==> src/rtl/board_io_pkg.sv <==
// Board-level I/O constants shared by the input conditioner and its consumers.
// Debounce length is derived from the board clock so a clock change only touches CLK_HZ.
package board_io_pkg;

  localparam int unsigned CLK_HZ      = 100_000_000;
  localparam int unsigned DEBOUNCE_MS = 10;

  function automatic int unsigned ms_to_cycles(input int unsigned clk_hz,
                                               input int unsigned ms);
    return (clk_hz / 1000) * ms;
  endfunction

  localparam int unsigned DEBOUNCE_CYCLES = ms_to_cycles(CLK_HZ, DEBOUNCE_MS);
  localparam int unsigned SYNC_STAGES     = 2;

  localparam int unsigned NUM_BTN = 4;
  localparam int unsigned NUM_SW  = 4;
  localparam int unsigned NUM_CH  = NUM_BTN + NUM_SW;

  // Bit positions inside raw_in / level / rise / fall.
  localparam int unsigned CH_BTN0 = 0;
  localparam int unsigned CH_BTN1 = 1;
  localparam int unsigned CH_BTN2 = 2;
  localparam int unsigned CH_BTN3 = 3;
  localparam int unsigned CH_SW0  = 4;
  localparam int unsigned CH_SW1  = 5;
  localparam int unsigned CH_SW2  = 6;
  localparam int unsigned CH_SW3  = 7;

endpackage

==> src/rtl/board_input_conditioner_debounce_bit.sv <==
// One conditioned channel: SYNC_STAGES-flop synchronizer, disagreement counter,
// registered stable level and single-cycle rise/fall pulses.
module debounce_bit #(
  parameter int unsigned SYNC_STAGES     = board_io_pkg::SYNC_STAGES,
  parameter int unsigned DEBOUNCE_CYCLES = board_io_pkg::DEBOUNCE_CYCLES
) (
  input  logic clk,
  input  logic rst,
  input  logic i_raw,
  output logic o_level,
  output logic o_rise,
  output logic o_fall
);
  import board_io_pkg::*;

  localparam int unsigned CNT_W = $clog2(DEBOUNCE_CYCLES + 1);
  localparam logic [CNT_W-1:0] CNT_LAST = CNT_W'(DEBOUNCE_CYCLES - 1);

  logic [SYNC_STAGES-1:0] r_sync;
  logic [CNT_W-1:0]       r_cnt;
  logic                   r_level;
  logic                   r_rise;
  logic                   r_fall;
  logic                   w_s;

  assign w_s = r_sync[SYNC_STAGES-1];

  // The counter only runs while the synchronized pin disagrees with the level;
  // reaching CNT_LAST commits the flip, so the count never wraps.
  always_ff @(posedge clk) begin
    if (rst) begin
      r_sync  <= '0;
      r_cnt   <= '0;
      r_level <= 1'b0;
      r_rise  <= 1'b0;
      r_fall  <= 1'b0;
    end else begin
      r_sync <= {r_sync[SYNC_STAGES-2:0], i_raw};
      r_rise <= 1'b0;
      r_fall <= 1'b0;
      if (w_s == r_level) begin
        r_cnt <= '0;
      end else if (r_cnt == CNT_LAST) begin
        r_level <= w_s;
        r_cnt   <= '0;
        r_rise  <= w_s;
        r_fall  <= ~w_s;
      end else begin
        r_cnt <= r_cnt + CNT_W'(1);
      end
    end
  end

  assign o_level = r_level;
  assign o_rise  = r_rise;
  assign o_fall  = r_fall;

endmodule

==> src/rtl/board_input_conditioner.sv <==
// Conditions the board buttons (raw_in[3:0]) and switches (raw_in[7:4]) into
// clean levels and edge pulses; changed flags any edge on any channel.
module board_input_conditioner #(
  parameter int unsigned N_CH            = board_io_pkg::NUM_CH,
  parameter int unsigned SYNC_STAGES     = board_io_pkg::SYNC_STAGES,
  parameter int unsigned DEBOUNCE_CYCLES = board_io_pkg::DEBOUNCE_CYCLES
) (
  input  logic            clk,
  input  logic            rst,
  input  logic [N_CH-1:0] raw_in,
  output logic [N_CH-1:0] level,
  output logic [N_CH-1:0] rise,
  output logic [N_CH-1:0] fall,
  output logic            changed
);
  import board_io_pkg::*;

  logic [N_CH-1:0] w_rise;
  logic [N_CH-1:0] w_fall;

  for (genvar g = 0; g < N_CH; g++) begin : g_ch
    debounce_bit #(
      .SYNC_STAGES    (SYNC_STAGES),
      .DEBOUNCE_CYCLES(DEBOUNCE_CYCLES)
    ) u_bit (
      .clk    (clk),
      .rst    (rst),
      .i_raw  (raw_in[g]),
      .o_level(level[g]),
      .o_rise (w_rise[g]),
      .o_fall (w_fall[g])
    );
  end

  // Pulses are already registered per channel, so the OR lands in the same cycle.
  assign rise    = w_rise;
  assign fall    = w_fall;
  assign changed = |(w_rise | w_fall);

endmodule

==> config.mk <==
export PLATFORM = asap7
export DESIGN_NAME = board_input_conditioner
export DESIGN_NICKNAME = d
export VERILOG_FILES = /design/src/rtl/board_io_pkg.sv /design/src/rtl/board_input_conditioner_debounce_bit.sv /design/src/rtl/board_input_conditioner.sv
export SDC_FILE = /design/constraint.sdc
export NUM_CORES = 1
export LEC_CHECK = 0
export BUFFER_PORTS_ARGS = -buffer_cell BUFx2_ASAP7_75t_R
export CAP_MARGIN = 30
export CELL_PAD_IN_SITES_DETAIL_PLACEMENT = 1
export CELL_PAD_IN_SITES_GLOBAL_PLACEMENT = 1
export CORE_ASPECT_RATIO = 1.75
export CORE_MARGIN = 1
export CORE_UTILIZATION = 38
export CORNER = TC
export CTS_CLUSTER_DIAMETER = 20
export CTS_CLUSTER_SIZE = 16
export DETAILED_ROUTE_END_ITERATION = 12
export HOLD_SLACK_MARGIN = 2.0
export PLACE_DENSITY = 0.71
export SETUP_SLACK_MARGIN = 15.0
export SYNTH_ARGS = -nofsm -noshare
export SYNTH_HDL_FRONTEND = slang
export SYNTH_SLANG_ARGS = --single-unit
==> constraint.sdc <==
# times in ps, capacitances in fF
create_clock -name clk -period 309 [get_ports clk]
set_clock_uncertainty 20 [all_clocks]
set_input_delay 15.45 -clock clk [delete_from_list [all_inputs] [get_ports clk]]
set_output_delay 15.45 -clock clk [all_outputs]
set_load 5 [all_outputs]
; Word level (Yosys, flattened, before mapping)
; Cells that the tools add are included.
[classes]
eq_ne = 16
n_reduce_logical = 25
n_bitwise = 25
add_sub_neg = 8
[op_table]
columns = cell, count
row1 = $add A20 B1 Y20 const B, 8
row2 = $eq A20 B20 Y1 const B, 8
row3 = $reduce_or A3 Y1, 16
row4 = $not A1 Y1, 24
row5 = $reduce_and A2 Y1, 8
row6 = $eq A1 B1 Y1, 8
row7 = $or A8 B8 Y8, 1
row8 = $reduce_or A8 Y1, 1
[totals]
elab_cells = 114
ff_bits = 200
inputBits = 10

; Depth between registers and ports, before layout
; Gate-level depths: netlist of run 1.
[logic_depth]
depth_word = 3
ltp_mapped = 8
mapped_depth_nobuf = 5

; Hierarchy
; A second synthesis of run 1 with hierarchy kept.
[hier_totals]
hier_cells = 883
hier_area_um2 = 122.676
[modules_own_cells]
columns = mod, n_inst, area_per_inst_um2, cells_per_inst
row1 = debounce_bit at g_ch[0].u_bit ..., 7, 15.149, 109
row2 = debounce_bit at g_ch[7].u_bit, 1, 16.125, 115
row3 = board_input_conditioner, 1, 0.510, 5

; Worst setup path before layout of run 1
; Ideal clock, no wire load.
[synth_timing]
path_type = reg2reg
from = reg g_ch[3].u_bit.r_cnt[0]
to = reg g_ch[3].u_bit.r_cnt[18]
stages_incl_launch_ff = 8
required_ps = 268.8
synth_period_minus_slack_ps = 344.7
arrival_ps = 304.6
path_buffers = 2
setup_slack_ps = -35.7
path_cell_list = DFFHQNx1 > OR5x1 > BUFx3 > OR5x1 > BUFx6f > OR5x1 > NAND2x1 > AND3x2
[synth_via]
elab_chain_cells = 2
[synth_rtl]
columns = item, line_no
row1 = start: declaration, board_input_conditioner_debounce_bit.sv:20  ; logic [CNT_W-1:0] r_cnt;
row2 = start signal: assignment, board_input_conditioner_debounce_bit.sv:49  ; r_cnt <= r_cnt + CNT_W'(1);
row3 = "parallel branches: the longest is 2 deep, another holds $add A20 B1 Y20", -
; Parallel ways; which one is timed is not known.
; A chain may end at the register's enable or synchronous reset.

; Worst setup path in the final report of run 1
[layout_timing]
from = reg g_ch[2].u_bit.r_cnt[4]
to = reg g_ch[2].u_bit.r_level
[layout_via]
elab_chain_cells = 2
[layout_rtl]
columns = item, line_no
row1 = start: declaration, board_input_conditioner_debounce_bit.sv:20
row2 = start signal: assignment, board_input_conditioner_debounce_bit.sv:49
row3 = $eq A20 B20 Y1, board_input_conditioner_debounce_bit.sv:43  ; end else if (r_cnt == CNT_LAST) begin
row4 = $reduce_and A2 Y1 (no source line), -
row5 = end signal: assignment, board_input_conditioner_debounce_bit.sv:44  ; r_level <= w_s;
row6 = end: declaration, board_input_conditioner_debounce_bit.sv:21  ; logic r_level;
; No other way between the ends.

==> results.json, run 1 <==
{
  "cts_buffer_depth": 2,
  "status": "finished, final reports clean",
  "instances_no_fill": 1297,
  "fill_cells": 2021,
  "ys_ff_latch": 200,
  "fin_crit_sh_pct": 99.4,
  "worst_r2r_endpoint": "g_ch[2].u_bit.o_level",
  "overflow": 0,
  "via_count": 7970,
  "clock-sinks": 200,
  "powerDensity_mw_per_mm2": 10200,
  "worst-path-max-fanout": 6,
  "chipWidth_um": 15.5,
  "grt_pass1_wl_um": 3610,
  "fin_crit_ps": 307,
  "worst-slew-pin-transition_ps": 76.5,
  "synth_area_um2": 122,
  "clock_latency_ps": 81,
  "cp_num_buf_inv": 1,
  "die_h_um": 25.7,
  "synth.distinct_cells": 25,
  "maxCapViolations": 0,
  "r2r_start": "g_ch[2].u_bit.r_cnt[4]",
  "cp_common_cell": "OR5x1",
  "holdCritStartpoint": "raw_in[3]",
  "cts-root-buf": "BUFx8",
  "syn_avg_cell_area_um2": 0.136,
  "io_buffers": 34,
  "drt_pass1_iterations": 3,
  "clk_pin_slew_ps": 16,
  "syn_nets": 904,
  "drt-initial-drc-count": 141,
  "cts_tree": "done",
  "drive_above_1_share_pct": 40.2,
  "area_delta_synth_final_pct": 25.5,
  "dpl_cell_area_um2": 138,
  "crit_type": "reg2reg",
  "fin_area_um2": 153,
  "regArea_um2": 58.3,
  "wirelength_um": 2250,
  "cp-end-kind": "register",
  "grt_pass1_vias": 8263,
  "grtUsageTotal_pct": 6.85,
  "wl_per_cell_um": 1.73,
  "yosysWarnings": 1,
  "fin_setup_tns_ps": 0,
  "cp_slowest_stage_delay_ps": 67,
  "drt_drc_violations_left": 0,
  "dpl.hpwl_um": 1540,
  "min_to": "g_ch[3].u_bit.r_sync[0]",
  "whs_ps": 19.1,
  "vdd_drop_max_mv": 4.42,
  "fp.coreArea_um2": 317,
  "die-area_um2": 399,
  "rows": 87,
  "rsz0062_at_grt": "yes",
  "crit_required_ps": 364,
  "path_delay_family": "simple AND/OR/NAND/NOR gates",
  "antenna_cells": 0,
  "setup_viol_count_final": 0,
  "critPathLaunchType": "register",
  "seq_area_frac_synth_pct": 47.8,
  "cts_buffers": 17,
  "multi_input_area_um2": 59.3,
  "postSynthCellCount": 894,
  "rrSetupSlack_ps": 2,
  "worstPathArrival_ps": 362,
  "dp.cells": 1178,
  "finalHoldViolations": 0,
  "hold_class": "in2reg",
  "initial_core_util_pct": 38.5,
  "htree_levels": 4,
  "crit_path_cell_trace": "OR5x1, OR2x2, OR5x1, BUFx3, OR3x1, OA211x2",
  "grt_max_degree": 18,
  "total_power_mw": 1.56,
  "critPathSlowestCell": "OR5x1",
  "leakage_nw": 162,
  "final_nets": 1122,
  "ios": 35,
  "ant_nets": 0,
  "max_slew_margin_pct": 76.1,
  "max_freq_ghz": 3.26,
  "via_per_inst": 6.14,
  "maxSlewViolCount": 0,
  "r2r_cells": 6,
  "whs_path_depth": 7,
  "gp_congestion": 0.550
}
synthesized netlist by cell type:
master,n,area (µm²)
AND2x4,1,0.146
OR5x1,19,2.22
OA211x2,14,1.63
DFFHQNx1,200,58.3
AND5x1,4,0.467
OR4x1,37,3.78
XOR2x2,35,5.61
BUFx6f,1,0.146
AND3x2,1,0.102
AND3x1,126,11.0
NOR2x1,25,2.19
OR3x1,58,5.07
AND2x2,58,5.07
BUFx2,42,3.06
OA31x2,1,0.219
BUFx3,3,0.262
XNOR2x2,7,1.12
INVx1,65,2.84
AND4x1,16,1.63
OAI21x1,31,3.62
NOR3x1,3,0.481
NAND2x1,102,8.92
AOI21x1,3,0.350
OA21x2,1,0.102
OR2x2,41,3.59
layout by cell type (no fill, tap or decap), types with 5 or more instances in the layout:
| cell | n |
|---|---|
| INVx3 | 5 |
| NOR2x1 | 18 |
| INVx1 | 65 |
| NAND2x1 | 101 |
| BUFx3 | 153 |
| XOR2x2 | 35 |
| AND4x1 | 13 |
| DFFHQNx1 | 200 |
| BUFx6f | 9 |
| OR2x2 | 40 |
| BUFx2 | 78 |
| OR3x1 | 55 |
| NOR2x2 | 11 |
| AND3x1 | 125 |
| BUFx16f | 16 |
| OR5x1 | 18 |
| AND2x2 | 51 |
| XNOR2x2 | 7 |
| OAI21x1 | 31 |
| OA211x2 | 14 |
| AND2x4 | 7 |
| OR4x1 | 37 |
stage by stage:
| step | util [%] | setup WS, ps |
|---|---|---|
| after floorplan | - | -34.7 |
| after global placement | 43.4 | -7.89 |
| after detailed placement | 43.4 | -13.2 |
| after CTS | 47.4 | 5.06 |
| after global routing | 48.3 | -2.77 |
| final | 48.3 | 1.90 |
registers in the layout (all words and copies together) (netlist names):
signal	count
g_ch.u_bit.r_cnt	160
g_ch.u_bit.r_sync	16
g_ch.u_bit.o_fall	8
g_ch.u_bit.o_level	8
g_ch.u_bit.o_rise	8
layout make-up:
class | instances | share of cell area (%)
inverters | 65 | 1.86
flip-flops and latches | 200 | 38.1
repair buffers | 241 | 13.4
well taps | 174 | 3.32
multi-input cells | 587 | 38.8
clock buffers | 21 | 4.04
clock inverters | 9 | 0.505
kinds of logic (layout without fill, tap and decap cells):
kind of cell	Yosys count	count (layout)	synth area share, %
flops	200	200	47.8
xor+xnor	42	42	5.52
compound gates	50	50	4.85
simple gates	491	495	36.6
buf+inv	111	336	5.18
how the worst max path moves through the flow:
stage	start	to	slack (ps)	depth (start not counted)
floorplan	g_ch[3].u_bit.r_cnt[0]	g_ch[3].u_bit.r_cnt[18]	-35	7
global placement	g_ch[3].u_bit.r_cnt[4]	g_ch[3].u_bit.r_cnt[16]	-8	6
detailed placement	g_ch[3].u_bit.r_cnt[4]	g_ch[3].u_bit.r_cnt[16]	-13	6
CTS	g_ch[2].u_bit.r_cnt[0]	g_ch[2].u_bit.o_fall	5	6
global route	g_ch[3].u_bit.r_cnt[3]	g_ch[3].u_bit.r_cnt[16]	-3	6
finish	g_ch[2].u_bit.r_cnt[4]	g_ch[2].u_bit.o_level	2	6
worst reg2reg max path, stage delays in order (launching register included):
cell,delay [ps]
DFFHQNx1,53
OR5x1,67
OR2x2,35
OR5x1,42
BUFx3,25
OR3x1,27
OA211x2,35
where the power goes:
group	internal [mW]	switching, mW	total (mW)
combinational	0.0203	0.0162	0.0366
clock	0.436	0.309	0.745
sequential	0.774	0.00280	0.777
total	1.23	0.328	1.56
timing repair:
action,4_1_cts,5_1_grt
hold endpoints to repair,36,0
pin swaps,32,47
gates cloned,1,3
setup buffers,18,23
hold buffers,45,0
gates resized for setup,10,11
setup endpoints to repair,67,93
per-layer routing:
| metal | wire length (µm) | GRT usage, % | vias up |
|---|---|---|---|
| M7 | 0 | 0 | - |
| M6 | 0 | 0 | 0 |
| M5 | 41 | 2.28 | 0 |
| M4 | 72 | 1.61 | 25 |
| M3 | 1300 | 16.2 | 154 |
| M2 | 831 | 12.7 | 4344 |
| M1 | - | - | 3447 |
(Power assumes the default switching activity.)
==> run 2: changes to the inputs <==
- CORE_UTILIZATION: 38 -> 45
- GPL_TIMING_DRIVEN: default -> 0
- PLACE_DENSITY: 0.71 -> 0.78
- clock period: 309 -> 340 ps (I/O delays scaled with it)
==> results.json, run 2 (synthesis gave the netlist of run 1 again) <==
{
  "drt_pass1_iterations": 4,
  "crit_path_cell_trace": "OR5x1, BUFx3, OR5x1, BUFx3, OR4x1, XOR2x2, AND2x2",
  "wl_m2_um": 802,
  "final_nets": 1058,
  "die_h_um": 23.8,
  "largest_register": "g_ch.u_bit.r_cnt",
  "ant_nets": 0,
  "antenna_cells": 0,
  "critPathLaunchType": "register",
  "fill_cells": 1798,
  "via_per_inst": 6.39,
  "top_regs": "g_ch.u_bit.r_cnt (160), g_ch.u_bit.r_sync (16)",
  "path_delay_family": "simple AND/OR/NAND/NOR gates",
  "status": "finished, final reports clean",
  "dpl_cell_area_um2": 129,
  "max_slew_margin_pct": 81.0,
  "clock-sinks": 200,
  "crit_required_ps": 388,
  "overflow": 0,
  "largest_reg_flops": 160,
  "worst-path-max-fanout": 3,
  "grtUsageTotal_pct": 7.83,
  "multi_input_area_um2": 57.9,
  "cts_buffers": 17,
  "rows": 80,
  "maxCapViolations": 0,
  "wl_m3_um": 1200,
  "drive_above_1_share_pct": 36.0,
  "cts_buffer_depth": 2,
  "crit_type": "reg2reg",
  "cts_tree": "done",
  "fin_crit_ps": 331,
  "cp_slowest_stage_delay_ps": 54,
  "mostFrequentLayoutCell": "DFFHQNx1",
  "chipWidth_um": 14.4,
  "cp_num_buf_inv": 2,
  "grt_pass1_wl_um": 3560,
  "powerDensity_mw_per_mm2": 10100,
  "gp_congestion": 0.550,
  "utilization_pct": 54.7,
  "wl_per_cell_um": 1.75,
  "clock_latency_ps": 81,
  "leakage_nw": 146,
  "fp.coreArea_um2": 267,
  "area_delta_synth_final_pct": 19.7,
  "die-area_um2": 343,
  "worst-slew-pin-transition_ps": 60.9,
  "grt_pass1_vias": 8021,
  "whs_ps": 10.2,
  "ios": 35,
  "maxSlewViolCount": 0,
  "cp-end-kind": "register",
  "io_buffers": 33,
  "htree_levels": 4,
  "rsz0062_at_grt": "yes",
  "cts-root-buf": "BUFx8",
  "max_freq_ghz": 3.02,
  "drt_drc_violations_left": 0,
  "wirelength_um": 2140,
  "grt_max_degree": 17,
  "critPathSlowestCell": "DFFHQNx1",
  "drt-initial-drc-count": 156,
  "regArea_um2": 58.3,
  "clk_pin_slew_ps": 14,
  "vdd_drop_max_mv": 4.79,
  "finalHoldViolations": 0,
  "fin_area_um2": 146,
  "worstPathArrival_ps": 380,
  "hold_class": "in2reg",
  "initial_core_util_pct": 45.7,
  "setup_viol_count_final": 0,
  "via_count": 7799,
  "fin_crit_sh_pct": 97.5,
  "dpl.hpwl_um": 1430,
  "final_cell_mix": "DFFHQNx1 (200), AND3x1 (125), BUFx2 (110)",
  "wl_m4_um": 90
}
==> run 2: cell types whose count changed in the layout (fill, tap and decap cells not counted), sizes merged <==
cell  before  now
NOR2      29   25
INV       74   70
BUF      262  208
==> run 2: worst paths after layout <==
check | from | to | slack, ps | cells after the start
hold reg to reg | g_ch[3].u_bit.r_sync[0] | g_ch[3].u_bit.r_sync[1] | 27 | 1
setup reg to reg | g_ch[3].u_bit.r_cnt[4] | g_ch[3].u_bit.r_cnt[17] | 9 | 7
setup / recovery | g_ch[3].u_bit.r_cnt[4] | g_ch[3].u_bit.r_cnt[17] | 9 | 7
hold / removal | raw_in[3] | g_ch[3].u_bit.r_sync[0] | 10 | 6
==> run 2: metrics by stage <==
stage          setup TNS [ps]  worst slack [ps]  total power, mW  std cells
2_1_floorplan           -4.00             -4.00            0.742        894
3_3_place_gp             -191             -19.5            0.746       1087
3_5_place_dp             -263             -23.1            0.746       1087
4_1_cts                     0              5.89             1.48       1201
5_1_grt                -0.295            -0.295             1.51       1221
6_report                    0              8.61             1.47       1221
==> run 2: power by group <==
| part | internal, mW | switching, mW | total, mW |
|---|---|---|---|
| clock | 0.458 | 0.279 | 0.738 |
| combinational | 0.0167 | 0.0139 | 0.0307 |
| sequential | 0.704 | 0.00265 | 0.706 |
==> run 2: cell type report <==
type / instances / share of cell area (%)
plain buffers: 46 / 2.61
clock buffers: 27 / 5.01
repair buffers: 135 / 7.32
multi-input cells: 583 / 39.6
flip-flops and latches: 200 / 39.9
clock inverters: 5 / 0.320
well taps: 160 / 3.20
inverters: 65 / 1.95
==> run 2: per-layer routing <==
layer | part of all wire [%] | GRT usage, %
M6 | 0 | 0
M5 | 2.1 | 2.42
M3 | 56 | 18.2
M4 | 4.2 | 2.25
M2 | 37 | 14.9
M7 | 0 | 0
==> run 2: repair_timing <==
item                                    4_1_cts  5_1_grt
hold buffers                                 44        0
setup buffers                                38       20
gates resized for setup                       8        9
pin swaps                                    14       19
hold endpoints to repair                     16        0
endpoints found under the setup margin       87       44
==> run 2: worst reg2reg max path: stages (launching register included) <==
cell      delay, ps
DFFHQNx1         54
OR5x1            52
BUFx3            23
OR5x1            49
BUFx3            26
OR4x1            42
XOR2x2           36
AND2x2           19
==> run 3: changes to the inputs <==
- PLACE_DENSITY: 0.78 -> 0.8
- TNS_END_PERCENT: default -> 100
- clock period: 340 -> 300 ps (I/O delays scaled with it)
==> results.json, run 3 (synthesis gave the netlist of run 1 again) <==
{
  "die_h_um": 23.8,
  "ant_nets": 0,
  "hold_class": "in2reg",
  "drt-initial-drc-count": 129,
  "total_power_mw": 1.70,
  "utilization_pct": 59.4,
  "cts_tree": "done",
  "drt_drc_violations_left": 0,
  "fin_crit_sh_pct": 108,
  "postLayoutSetupSlackWorst_ps": -25.2,
  "worst_r2r_endpoint": "g_ch[3].u_bit.r_cnt[17]",
  "crit_type": "reg2reg",
  "crit_required_ps": 351,
  "via_count": 8538,
  "violations": "negative setup slack",
  "final_cell_mix": "DFFHQNx1 (200), AND3x1 (125), BUFx3 (112)",
  "clock_latency_ps": 82,
  "powerDensity_mw_per_mm2": 10700,
  "crit_start": "g_ch[3].u_bit.r_cnt[0]",
  "dpl_cell_area_um2": 130,
  "critPathLaunchType": "register",
  "io_buffers": 33,
  "wirelength_um": 2610,
  "largest_register": "g_ch.u_bit.r_cnt",
  "chipWidth_um": 14.4,
  "rrSetupSlack_ps": -25,
  "vdd_drop_max_mv": 4.43,
  "overflow": 0,
  "r2r_start": "g_ch[3].u_bit.r_cnt[0]",
  "grt_pass1_vias": 8654,
  "rows": 80,
  "area_delta_synth_final_pct": 30.1,
  "whs_ps": 18.8,
  "cp-end-kind": "register",
  "clk_pin_slew_ps": 15,
  "finalHoldViolations": 0,
  "setup_viol_count_final": 48,
  "clock-sinks": 200,
  "grt_pass1_wl_um": 4080,
  "cts_buffer_depth": 2,
  "fin_crit_ps": 325,
  "dpl.hpwl_um": 1410,
  "grt_max_degree": 17,
  "max_freq_ghz": 3.08,
  "ios": 35,
  "whs_path_depth": 7,
  "wl_per_cell_um": 1.99,
  "min_to": "g_ch[6].u_bit.r_sync[0]",
  "cts_buffers": 17,
  "worst-path-max-fanout": 3,
  "fp.coreArea_um2": 267,
  "r2r_cells": 7,
  "cts-root-buf": "BUFx8",
  "final_nets": 1146,
  "via_per_inst": 6.52,
  "status": "complete, but fails checks",
  "gp_congestion": 0.546,
  "mostFrequentLayoutCell": "DFFHQNx1",
  "maxCapViolations": 0,
  "worstPathArrival_ps": 376,
  "drive_above_1_share_pct": 41.5,
  "grtUsageTotal_pct": 9.04,
  "max_slew_margin_pct": 80.0,
  "rsz0062_at_grt": "yes",
  "drt_pass1_iterations": 5,
  "fin_area_um2": 159,
  "worst-slew-pin-transition_ps": 63.8,
  "die-area_um2": 343,
  "top_regs": "g_ch.u_bit.r_cnt (160), g_ch.u_bit.r_sync (16)",
  "largest_reg_flops": 160,
  "htree_levels": 4,
  "holdCritStartpoint": "raw_in[6]",
  "antenna_cells": 0,
  "initial_core_util_pct": 45.7,
  "maxSlewViolCount": 0,
  "leakage_nw": 177
}
==> run 3: worst max-delay path by stage <==
stage                                          to
final                     g_ch[3].u_bit.r_cnt[17]
after global routing      g_ch[3].u_bit.r_cnt[17]
after CTS                 g_ch[3].u_bit.r_cnt[17]
after detailed placement  g_ch[3].u_bit.r_cnt[18]
after global placement    g_ch[3].u_bit.r_cnt[18]
after floorplan           g_ch[3].u_bit.r_cnt[18]
==> run 3: cell type report <==
| type | count | area, µm² |
|---|---|---|
| Fill cell | 1822 | 108 |
| Multi-Input combinational cell | 584 | 60.0 |
| Sequential cell | 200 | 58.3 |
| Timing Repair Buffer | 222 | 20.5 |
| Clock buffer | 27 | 7.51 |
| Tap cell | 160 | 4.67 |
| Buffer | 46 | 4.43 |
| Inverter | 65 | 2.84 |
| Clock inverter | 5 | 0.452 |
==> run 3: power breakdown <==
group          internal (mW)  leakage, nW  total [mW]  switching (mW)
registers              0.797         43.8       0.800         0.00307
clock network          0.536         12.3       0.857           0.321
logic                 0.0249          120      0.0434          0.0184
==> run 3: critical path, cell delays in order (launching register included) <==
cell	delay, ps
DFFHQNx1	54
OR5x1	49
BUFx3	21
OR5x1	51
BUFx3	25
OR4x1	42
XOR2x2	35
AND2x2	19
==> run 3: stage by stage <==
step | setup WS [ps] | cells | TNS (ps)
finish | -25.2 | 1309 | -375
global route | -31.3 | 1309 | -751
CTS | -24.2 | 1277 | -396
detailed placement | -57.6 | 1087 | -2156
global placement | -54.7 | 1087 | -2092
floorplan | -43.6 | 894 | -859
==> run 3: routing by layer <==
layer | vias to the layer above | wire, µm | global-route usage [%]
M1 | 3495 | - | -
M2 | 4743 | 911 | 16.8
M3 | 266 | 1540 | 22.2
M4 | 34 | 112 | 1.95
M5 | 0 | 46 | 2.29
M6 | 0 | 0 | 0
M7 | - | 0 | 0
==> run 3: what timing repair did <==
item                                    in CTS  in global routing
cloned                                       6                  3
setup buffers                              106                 30
hold buffers                                46                  0
pin swaps                                   92                 58
endpoints found under the setup margin     123                154
hold endpoints to repair                    16                  0
gates resized for setup                     53                 40
